==> src/rtl/reg_write_arbiter_if.sv <==
// Write-request, register-file write-port and forwarding signals of reg_write_arbiter.
// Handshake: a write transfers on a rising clk edge where reqN_valid & reqN_ready are both 1.
// A requester holds valid/addr/data stable until it sees ready.
interface reg_write_arbiter_if #(
   parameter int AW = 4,
   parameter int DW = 8
);
   logic          req0_valid;
   logic [AW-1:0] req0_addr;
   logic [DW-1:0] req0_data;
   logic          req0_ready;
   logic          req1_valid;
   logic [AW-1:0] req1_addr;
   logic [DW-1:0] req1_data;
   logic          req1_ready;
   logic          rf_hold;
   logic [AW-1:0] rf_wa;
   logic [DW-1:0] rf_wd;
   logic          rf_we;
   logic [AW-1:0] ra1;
   logic [AW-1:0] ra2;
   logic          fwd1_hit;
   logic          fwd2_hit;
   logic [DW-1:0] fwd_data;
   logic          dbg_stage_valid;
   logic          dbg_rr_ptr;

   modport master (
      output req0_valid, req0_addr, req0_data, req1_valid, req1_addr, req1_data,
             rf_hold, ra1, ra2,
      input  req0_ready, req1_ready, rf_wa, rf_wd, rf_we, fwd1_hit, fwd2_hit, fwd_data,
             dbg_stage_valid, dbg_rr_ptr
   );

   modport slave (
      input  req0_valid, req0_addr, req0_data, req1_valid, req1_addr, req1_data,
             rf_hold, ra1, ra2,
      output req0_ready, req1_ready, rf_wa, rf_wd, rf_we, fwd1_hit, fwd2_hit, fwd_data,
             dbg_stage_valid, dbg_rr_ptr
   );
endinterface

==> src/rtl/reg_write_arbiter.sv <==
// Round-robin arbiter sharing the register-file write port between the ALU (req0)
// and the load/immediate path (req1), with a one-entry issue stage and forwarding.
module reg_write_arbiter #(
   parameter int AW = 4,
   parameter int DW = 8
) (
   input  logic               clk,
   input  logic               reset_n,
   reg_write_arbiter_if.slave bus
);

   logic          stage_valid_q, stage_valid_d;
   logic [AW-1:0] stage_addr_q,  stage_addr_d;
   logic [DW-1:0] stage_data_q,  stage_data_d;
   logic          rr_ptr_q,      rr_ptr_d;

   logic can_acc;
   logic grant0;
   logic grant1;
   logic we;

   always_ff @(posedge clk or negedge reset_n) begin
      if (!reset_n) begin
         stage_valid_q <= 1'b0;
         stage_addr_q  <= '0;
         stage_data_q  <= '0;
         rr_ptr_q      <= 1'b0;
      end else begin
         stage_valid_q <= stage_valid_d;
         stage_addr_q  <= stage_addr_d;
         stage_data_q  <= stage_data_d;
         rr_ptr_q      <= rr_ptr_d;
      end
   end

   // Grants are gated by reset_n so no requester sees ready while reset is held.
   always_comb begin
      we      = stage_valid_q & ~bus.rf_hold;
      can_acc = (~stage_valid_q | ~bus.rf_hold) & reset_n;
      grant0  = can_acc & bus.req0_valid & (~bus.req1_valid | ~rr_ptr_q);
      grant1  = can_acc & bus.req1_valid & (~bus.req0_valid |  rr_ptr_q);

      stage_valid_d = stage_valid_q;
      stage_addr_d  = stage_addr_q;
      stage_data_d  = stage_data_q;
      rr_ptr_d      = rr_ptr_q;

      if (we) begin
         stage_valid_d = 1'b0;
      end
      if (grant0) begin
         stage_valid_d = 1'b1;
         stage_addr_d  = bus.req0_addr;
         stage_data_d  = bus.req0_data;
         rr_ptr_d      = 1'b1;
      end else if (grant1) begin
         stage_valid_d = 1'b1;
         stage_addr_d  = bus.req1_addr;
         stage_data_d  = bus.req1_data;
         rr_ptr_d      = 1'b0;
      end
   end

   always_comb begin
      bus.req0_ready      = grant0;
      bus.req1_ready      = grant1;
      bus.rf_we           = we;
      bus.rf_wa           = stage_valid_q ? stage_addr_q : '0;
      bus.rf_wd           = stage_valid_q ? stage_data_q : '0;
      bus.fwd1_hit        = stage_valid_q & (stage_addr_q == bus.ra1);
      bus.fwd2_hit        = stage_valid_q & (stage_addr_q == bus.ra2);
      bus.fwd_data        = stage_valid_q ? stage_data_q : '0;
      bus.dbg_stage_valid = stage_valid_q;
      bus.dbg_rr_ptr      = rr_ptr_q;
   end

endmodule

==> src/flat_wrapper.sv <==
// flat-port wrapper written by rule: the top's interface ports become plain ports
module reg_write_arbiter_flat 
#(
   parameter int AW = 4,
   parameter int DW = 8
)
  (clk, reset_n, bus_req0_valid, bus_req0_addr, bus_req0_data, bus_req1_valid, bus_req1_addr, bus_req1_data, bus_rf_hold, bus_ra1, bus_ra2, bus_req0_ready, bus_req1_ready, bus_rf_wa, bus_rf_wd, bus_rf_we, bus_fwd1_hit, bus_fwd2_hit, bus_fwd_data, bus_dbg_stage_valid, bus_dbg_rr_ptr);
  reg_write_arbiter_if #(.AW(AW), .DW(DW)) bus_i ();
  input  logic clk;
  input  logic reset_n;
  input wire logic [$bits(bus_i.req0_valid)-1:0] bus_req0_valid;
  input wire logic [$bits(bus_i.req0_addr)-1:0] bus_req0_addr;
  input wire logic [$bits(bus_i.req0_data)-1:0] bus_req0_data;
  input wire logic [$bits(bus_i.req1_valid)-1:0] bus_req1_valid;
  input wire logic [$bits(bus_i.req1_addr)-1:0] bus_req1_addr;
  input wire logic [$bits(bus_i.req1_data)-1:0] bus_req1_data;
  input wire logic [$bits(bus_i.rf_hold)-1:0] bus_rf_hold;
  input wire logic [$bits(bus_i.ra1)-1:0] bus_ra1;
  input wire logic [$bits(bus_i.ra2)-1:0] bus_ra2;
  output wire logic [$bits(bus_i.req0_ready)-1:0] bus_req0_ready;
  output wire logic [$bits(bus_i.req1_ready)-1:0] bus_req1_ready;
  output wire logic [$bits(bus_i.rf_wa)-1:0] bus_rf_wa;
  output wire logic [$bits(bus_i.rf_wd)-1:0] bus_rf_wd;
  output wire logic [$bits(bus_i.rf_we)-1:0] bus_rf_we;
  output wire logic [$bits(bus_i.fwd1_hit)-1:0] bus_fwd1_hit;
  output wire logic [$bits(bus_i.fwd2_hit)-1:0] bus_fwd2_hit;
  output wire logic [$bits(bus_i.fwd_data)-1:0] bus_fwd_data;
  output wire logic [$bits(bus_i.dbg_stage_valid)-1:0] bus_dbg_stage_valid;
  output wire logic [$bits(bus_i.dbg_rr_ptr)-1:0] bus_dbg_rr_ptr;
  assign bus_i.req0_valid = bus_req0_valid;
  assign bus_i.req0_addr = bus_req0_addr;
  assign bus_i.req0_data = bus_req0_data;
  assign bus_i.req1_valid = bus_req1_valid;
  assign bus_i.req1_addr = bus_req1_addr;
  assign bus_i.req1_data = bus_req1_data;
  assign bus_i.rf_hold = bus_rf_hold;
  assign bus_i.ra1 = bus_ra1;
  assign bus_i.ra2 = bus_ra2;
  assign bus_req0_ready = bus_i.req0_ready;
  assign bus_req1_ready = bus_i.req1_ready;
  assign bus_rf_wa = bus_i.rf_wa;
  assign bus_rf_wd = bus_i.rf_wd;
  assign bus_rf_we = bus_i.rf_we;
  assign bus_fwd1_hit = bus_i.fwd1_hit;
  assign bus_fwd2_hit = bus_i.fwd2_hit;
  assign bus_fwd_data = bus_i.fwd_data;
  assign bus_dbg_stage_valid = bus_i.dbg_stage_valid;
  assign bus_dbg_rr_ptr = bus_i.dbg_rr_ptr;
  reg_write_arbiter #(.AW(AW), .DW(DW)) u_core (.clk(clk), .reset_n(reset_n), .bus(bus_i));
endmodule
==> config.mk <==
export PLATFORM = asap7
export DESIGN_NAME = reg_write_arbiter_flat
export DESIGN_NICKNAME = d
export VERILOG_FILES = /design/src/rtl/reg_write_arbiter_if.sv /design/src/rtl/reg_write_arbiter.sv /design/src/flat_wrapper.sv
export SDC_FILE = /design/constraint.sdc
export NUM_CORES = 1
export LEC_CHECK = 0
export BUFFER_PORTS_ARGS = -buffer_cell BUFx2_ASAP7_75t_R
export CAP_MARGIN = 20
export CORE_AREA = 0.8 0.8 7.5 7
export CORNER = TC
export DETAILED_ROUTE_END_ITERATION = 10
export DIE_AREA = 0 0 8.3 7.8
export PLACE_DENSITY_LB_ADDON = 0.25
export SETUP_SLACK_MARGIN = 15.0
export SLEW_MARGIN = 20
export SYNTH_ARGS = -nofsm -noshare
export SYNTH_HDL_FRONTEND = slang
export SYNTH_SLANG_ARGS = --single-unit
==> constraint.sdc <==
# times in ps, capacitances in fF
create_clock -name clk -period 217 [get_ports clk]
set_input_delay 21.7 -clock clk [delete_from_list [all_inputs] [get_ports clk]]
set_output_delay 21.7 -clock clk [all_outputs]
set_load 2 [all_outputs]
==> results.txt, run 1 <==
----------------------------------------------------
[Status]
  Run status ... complete, but fails checks
  Violated checks ... negative setup slack

[Timing]
  Remaining max-slew budget at the tightest pin ... 85.3%
  Period Utilization, post-route ... 111%
  Number of hold violations in the final report ... 0
  Setup repair after global routing missed its margin ... yes
  Highest attainable clock frequency ... 4.13 GHz
  Min cycle time layout ... 242 ps
  Clk_skew ... 3.31 ps
  Final Setup Violations ... 36
  Worst Max-Slew Pin Slew ... 47.2 ps
  Number of pins with negative max-slew slack in the final report ... 0
  Least setup slack across all paths after layout ... -24.8 ps

[Finish]
  Net count, final ... 275
  Most frequent standard cell in the layout excluding fill and tap cells ... BUFx2_ASAP7_75t_R
  Fraction of layout instances using a drive strength above 1 ... 65.3%
  ANT cells ... 0
  Area added between synthesis and finish ... 70.9%
  Commonest cells after routing, fill and taps aside ... BUFx2_ASAP7_75t_R (65), BUFx3_ASAP7_75t_R (41), BUFx6f_ASAP7_75t_R (16)
  Filler Cells Inserted ... 214
  Final cell area excluding filler cells ... 27.6 um2

[Placement]
  Placement Setup Slack ... 4.16 ps
  Gpl congestion ... 0.541
  Post-Place Cell Area ... 21.9 um2
  Post-detail-place hpwl ... 290 um
  Port bufs ... 63

[Floorplan]
  Horizontal die dimension ... 8.30 um
  Std cell rows ... 22
  Floorplan core area ... 39.5 um2
  Starting density of the core ... 41.0%
  Die Area ... 64.7 um2
  Top-level port count ... 64
  Die outline height ... 7.80 um

[Global routing]
  Via count of the first global-routing pass ... 1,541
  Pin count of the biggest net entering global routing ... 14
  Overall overflow remaining after global route ... 0
  Total global-route track usage ... 7.87%
  Wire length of the first global-routing pass ... 639 um

[Logic synthesis]
  Gate Count Post-Synth ... 117
  Synth top area share ... 32.8%
  Average footprint of a synthesized cell ... 0.138 um2
  Cell type with the highest aggregate area in the netlist ... DFFASRHQNx1_ASAP7_75t_R
  Cell area after synthesis ... 16.2 um2
  Synth cell types ... 20
  Total number of yosys warnings ... 1
  Sequential area share after synthesis ... 32.8%
  Synth top area cells ... DFFASRHQNx1_ASAP7_75t_R (33%), AOI22x1_ASAP7_75t_R (11%), OAI21x1_ASAP7_75t_R (10%), OA211x2_ASAP7_75t_R (9.4%), XOR2x2_ASAP7_75t_R (7.9%)
  Post-synthesis register bit count ... 14

[Setup path]
  Critical path data arrival time ... 220 ps
  Critical path type ... reg -> out
  Element type at the critical path start ... register
  Worst path required time ... 195 ps
  Worst setup EP type ... output pin
  Max Fanout on Critical Path ... 2

[CTS]
  Clock slew seen by the registers of the worst setup and hold paths ... 25 ps
  Latest clock arrival within the worst-skew pair ... 42 ps
  Clk sinks ... 14
  CTS Buf Count ... 3
  Clock tree buffer depth ... 2
  Library cell used as clock root buffer ... BUFx2_ASAP7_75t_R
  CTS HTree Levels ... 1
  TritonCTS clock tree ... done

[Route]
  Remaining design rule violation count ... 0
  Routed via count ... 1,579
  Ratio of routed vias to standard cells ... 5.64
  Final routed wirelength across all metal layers ... 433 um
  Detail-routed net length per standard cell ... 1.55 um
  Drt first-iter violations ... 24
  Detailed Routing Iterations Pass 1 ... 2
  Final antenna-violating net count ... 0

[Power and ir drop]
  P per Cell Area ... 12,600 nW/um2
  Maximum vdd drop ... 0.00433 V
  Total leakage power ... 0.0230 uW

[Min path]
  Min-delay worst type ... in -> async

[Job]
  Maximum capacitance violations ... 0

----------------------------------------------------
==> where the power goes <==
part / internal (uW) / switching, uW / total (uW)
combinational: 118 / 86.2 / 204
clock: 14.4 / 23.7 / 38.1
sequential: 88.5 / 16.6 / 105
total: 221 / 127 / 347
==> final timing paths <==
kind                                                   startpoint  cells past startpoint  slack (ps)                                     end
max                        u_core.bus.dbg_stage_valid$_DFFE_PN0P_                      4         -25                          bus_req1_ready
min                                                       reset_n                      3           6  u_core.bus.dbg_stage_valid$_DFFE_PN0P_
max reg2reg                u_core.bus.dbg_stage_valid$_DFFE_PN0P_                      6         -12      u_core.stage_data_q[3]$_DFFE_PN0P_
min reg2reg                    u_core.stage_data_q[1]$_DFFE_PN0P_                      1          58      u_core.stage_data_q[1]$_DFFE_PN0P_
max in group asynchronous                                 reset_n                      3         190      u_core.stage_addr_q[1]$_DFFE_PN0P_
min in group clk                                      bus_rf_hold                      3          11  u_core.bus.dbg_stage_valid$_DFFE_PN0P_
==> cell usage after synthesis <==
| cell type | number |
|---|---|
| AND5x1_ASAP7_75t_R | 2 |
| AO21x1_ASAP7_75t_R | 1 |
| AOI22x1_ASAP7_75t_R | 12 |
| BUFx12f_ASAP7_75t_R | 1 |
| BUFx2_ASAP7_75t_R | 10 |
| BUFx3_ASAP7_75t_R | 2 |
| BUFx4f_ASAP7_75t_R | 1 |
| BUFx6f_ASAP7_75t_R | 4 |
| DFFASRHQNx1_ASAP7_75t_R | 14 |
| INVx1_ASAP7_75t_R | 15 |
| INVx4_ASAP7_75t_R | 1 |
| NAND2x2_ASAP7_75t_R | 1 |
| NOR2x1_ASAP7_75t_R | 14 |
| OA211x2_ASAP7_75t_R | 13 |
| OA21x2_ASAP7_75t_R | 1 |
| OAI21x1_ASAP7_75t_R | 14 |
| OAI22x1_ASAP7_75t_R | 1 |
| OR2x2_ASAP7_75t_R | 1 |
| TIEHIx1_ASAP7_75t_R | 1 |
| XOR2x2_ASAP7_75t_R | 8 |
==> kinds of logic (layout without fill, tap and decap cells) <==
group	after synthesis	count (layout)	synth area share [%]
AO/OA/AOI/OAI	42	42	32.4
XOR/XNOR	8	8	7.94
buffers and inverters	34	140	16.1
flip-flops	14	14	32.8
other	1	14	0.271
AND/OR/NAND/NOR	18	18	10.5
==> timing repair <==
action / 4_1_cts / 5_1_grt
pin swaps: 15 / 9
cloned: 2 / 2
setup buffers: 17 / 12
endpoints found under the hold margin: 26 / 0
hold buffers: 14 / 0
gates resized for setup: 28 / 13
setup endpoints to repair: 37 / 40
==> registers in the layout, summed over array words and instances, names as in the netlist <==
name and flops:
u_core.bus.dbg_rr_ptr 1, u_core.bus.dbg_stage_valid 1, u_core.stage_data_q 8, u_core.stage_addr_q 4
==> metrics by stage <==
step	util [%]	total power, uW	std cells	TNS, ps	hold WS, ps
floorplan	-	212	130	-1.62	0.537
global placement	55.5	250	231	0	17.4
detailed placement	55.5	252	231	0	17.7
CTS	65.7	329	266	-85.7	5.40
global route	70.0	361	280	-654	4.76
finish	70.0	347	280	-351	5.68
==> final cells by class <==
class / count / area (um2) / share of cell area (%)
multi-input combinational: 68 / 8.50 / 30.8
sequential: 14 / 5.31 / 19.2
clock buffer: 3 / 0.219 / 0.792
inverter: 16 / 0.744 / 2.69
tap: 44 / 1.28 / 4.64
timing repair buffer: 121 / 11.0 / 39.7
tie: 14 / 0.612 / 2.22
==> per-layer routing <==
layer | global-route usage, % | wire (um)
M6 | 0 | 0
M5 | 2.07 | 20
M3 | 17.7 | 226
M7 | 0 | 0
M4 | 3.35 | 52
M2 | 14.9 | 134
==> critical path: stages (launching register included) <==
cell and delay, ps:
DFFASRHQNx1_ASAP7_75t_R 65, BUFx3_ASAP7_75t_R 25, OA21x2_ASAP7_75t_R 26, OA211x2_ASAP7_75t_R 42, BUFx6f_ASAP7_75t_R 20
No activity file was read; power rests on OpenSTA's default activity.
==> inputs of run 2 (changes only) <==
--- a/config.mk
+++ b/config.mk
@@ -7,10 +7,10 @@
 export LEC_CHECK = 0
 export BUFFER_PORTS_ARGS = -buffer_cell BUFx2_ASAP7_75t_R
 export CAP_MARGIN = 20
-export CORE_AREA = 0.8 0.8 7.5 7
+export CORE_AREA = 2 2 8.7 8.2
 export CORNER = TC
 export DETAILED_ROUTE_END_ITERATION = 10
-export DIE_AREA = 0 0 8.3 7.8
+export DIE_AREA = 0 0 10.7 10.2
 export PLACE_DENSITY_LB_ADDON = 0.25
 export SETUP_SLACK_MARGIN = 15.0
 export SLEW_MARGIN = 20
==> constraint.sdc (replaced) <==
# times in ps, capacitances in fF
create_clock -name clk -period 217 [get_ports clk]
set_input_delay 21.7 -clock clk [delete_from_list [all_inputs] [get_ports clk]]
set_output_delay 21.7 -clock clk [all_outputs]
set_load 10 [all_outputs]
==> run 2 against run 1 <==
Against the previous run:
- clock-buffer cell count up 1
- fmax shrank 2.2%
- the run still ends with negative setup slack unresolved
- routed wire length rose by 22%
- global-route usage decreased by 2.1 points
- power rose by 32%
- critical path depth is the same
==> results.txt, run 2 (synthesis results as in run 1) <==
----------------------------------------------------
[Route]
  M2 layer wirelength in the final routing ... 173 um (+29%)
  M4 Wirelength ... 69 um (+33%)
  Ratio of routed vias to standard cells ... 5.98 (+6.0%)
  Routed via count ... 1,590 (+0.70%)
  Final routed wirelength across all metal layers ... 528 um (+22%)
  Detailed Routing Iterations Pass 1 ... 3 (+1)
  Remaining design rule violation count ... 0 (unchanged)
  DR WL M3 ... 253 um (+12%)
  Final antenna-violating net count ... 0 (unchanged)
  Detail-routed net length per standard cell ... 1.98 um (+28%)
  Drt first-iter violations ... 19 (-21%)

[Timing]
  Setup repair after global routing missed its margin ... yes
  Highest attainable clock frequency ... 4.04 GHz (-2.2%)
  Period Utilization, post-route ... 114% (+2.5 points)
  Worst hold slack ... 4.69 ps (-0.992 ps)
  Worst Max-Slew Pin Slew ... 57.9 ps (+10.7 ps)
  Number of hold violations in the final report ... 0 (unchanged)
  Least setup slack across all paths after layout ... -30.4 ps (-5.50 ps)
  Remaining max-slew budget at the tightest pin ... 81.9% (-3.3 points)
  Clk_skew ... 3.47 ps (+0.161 ps)
  Number of pins with negative max-slew slack in the final report ... 0 (unchanged)
  Min cycle time layout ... 247 ps (+5.50 ps)
  Final Setup Violations ... 38 (+5.6%)

[Global routing]
  Via count of the first global-routing pass ... 1,542 (+0.065%)
  Wire length of the first global-routing pass ... 786 um (+23%)
  Total global-route track usage ... 5.76% (-2.1 points)
  Overall overflow remaining after global route ... 0 (unchanged)
  Pin count of the biggest net entering global routing ... 15 (+1)

[Placement]
  Gpl congestion ... 0.557 (+2.9%)
  Placement Setup Slack ... -3.27 ps (-7.43 ps)
  Total placed cells including tap cells ... 231 (unchanged)
  Post-detail-place hpwl ... 383 um (+32%)
  Port bufs ... 63 (unchanged)

[Setup path]
  Worst reg2reg path depth ... 8 (+2)
  Element type at the critical path start ... register
  Critical path data arrival time ... 226 ps (+6 ps)
  Max Fanout on Critical Path ... 4 (+2)
  Worst path required time ... 195 ps (about the same)
  Worst setup EP type ... output pin
  Worst reg2reg setup slack ... -12 ps (about the same)
  Critical path type ... reg -> out

[Floorplan]
  Horizontal die dimension ... 10.7 um (+29%)
  Starting density of the core ... 41.0% (unchanged)
  Floorplan core area ... 39.5 um2 (unchanged)
  Die Area ... 109 um2 (+69%)
  Top-level port count ... 64 (unchanged)
  Die outline height ... 10.2 um (+31%)
  Std cell rows ... 22 (unchanged)

[Finish]
  Net count, final ... 260 (-5.5%)
  ANT cells ... 0 (unchanged)
  Commonest cells after routing, fill and taps aside ... BUFx2_ASAP7_75t_R (55), BUFx6f_ASAP7_75t_R (35), BUFx3_ASAP7_75t_R (17)
  Area of combinational cells with multiple inputs ... 9.30 um2 (+9.4%)
  Top flop regs ... u_core.stage_data_q: 8 flops, u_core.stage_addr_q: 4 flops
  Largest register FFs ... 8 (unchanged)
  Sequential cell area in the final layout ... 5.31 um2 (unchanged)
  Biggest register ... u_core.stage_data_q
  Most frequent standard cell in the layout excluding fill and tap cells ... BUFx2_ASAP7_75t_R
  Fraction of layout instances using a drive strength above 1 ... 67.1% (+1.9 points)
  Final Non-Filler Cells ... 266 (-5.0%)
  Filler Cells Inserted ... 189 (-12%)
  Area added between synthesis and finish ... 75.2%

[CTS]
  Library cell used as clock root buffer ... BUFx2_ASAP7_75t_R
  Clock slew seen by the registers of the worst setup and hold paths ... 28 ps (+3 ps)
  Latest clock arrival within the worst-skew pair ... 44 ps (+2 ps)
  Clock tree buffer depth ... 2 (unchanged)
  CTS HTree Levels ... 1 (unchanged)
  Clk sinks ... 14 (unchanged)
  TritonCTS clock tree ... done
  CTS Buf Count ... 3 (unchanged)

[Status]
  Violated checks ... negative setup slack
  Run status ... complete, but fails checks

[Power and ir drop]
  Power after layout ... 458 uW (+32%)
  Maximum vdd drop ... 0.00543 V (+25%)
  P per Cell Area ... 16,200 nW/um2 (+29%)
  Total leakage power ... 0.0244 uW (+6.3%)

[Min path]
  Hold Path Depth ... 3
  Min-delay worst type ... in -> reg

[Job]
  Maximum capacitance violations ... 0 (unchanged)

----------------------------------------------------
## run 2: changes by cell type in the layout (fill, tap and decap cells not counted), sizes merged
cell,change
BUF,-15
NAND2,+1
## run 2: final timing paths
check / from / end
min reg2reg: u_core.stage_data_q[0]$_DFFE_PN0P_ / u_core.stage_data_q[0]$_DFFE_PN0P_
max in group asynchronous: reset_n / u_core.stage_addr_q[1]$_DFFE_PN0P_
min: bus_rf_hold / u_core.bus.dbg_stage_valid$_DFFE_PN0P_
max: u_core.bus.dbg_stage_valid$_DFFE_PN0P_ / bus_fwd1_hit
max reg2reg: u_core.bus.dbg_rr_ptr$_DFFE_PN0P_ / u_core.stage_data_q[6]$_DFFE_PN0P_
min in group asynchronous: reset_n / u_core.bus.dbg_rr_ptr$_DFFE_PN0P_
## run 2: cell type report
cell class	count	share of cell area, %
well taps	44	4.53
inverters	16	2.78
flip-flops and latches	14	18.7
multi-input cells	69	32.8
repair buffers	105	37.6
tie cells	14	2.16
clock buffers	4	1.39
## run 2: metrics by stage
step / util (%) / TNS (ps) / cell area (um2)
4_1_cts: 69.5 / -447 / 27.4
3_3_place_gp: 58.2 / -0.261 / 23.0
6_report: 71.8 / -600 / 28.3
3_5_place_dp: 58.2 / -5.99 / 23.0
5_1_grt: 71.8 / -743 / 28.3
2_1_floorplan: - / -143 / 17.9
## run 2: power breakdown
| group | switching (uW) | internal [uW] |
|---|---|---|
| combinational | 164 | 131 |
| sequential | 19.1 | 88.4 |
| clock | 26.5 | 29.6 |
| total | 209 | 248 |
## run 2: repair_timing
| action | 4_1_cts | 5_1_grt |
|---|---|---|
| endpoints found under the setup margin | 39 | 40 |
| pin swaps | 13 | 18 |
| hold buffers | 14 | 0 |
| gates cloned | 4 | 0 |
| endpoints found under the hold margin | 16 | 0 |
| setup buffers | 9 | 6 |
| gates resized for setup | 74 | 18 |
## run 2: worst max-delay path, stage by stage, from the launching register on
cell	delay, ps
DFFASRHQNx1_ASAP7_75t_R	77
BUFx6f_ASAP7_75t_R	29
INVx4_ASAP7_75t_R	9
AND5x2_ASAP7_75t_R	40
BUFx6f_ASAP7_75t_R	24
## run 2: routing by layer
metal	part of all wire [%]	GRT usage, %
M7	0	0
M6	0	0
M5	5.9	2.19
M4	13	2.84
M3	48	11.6
M2	33	11.5
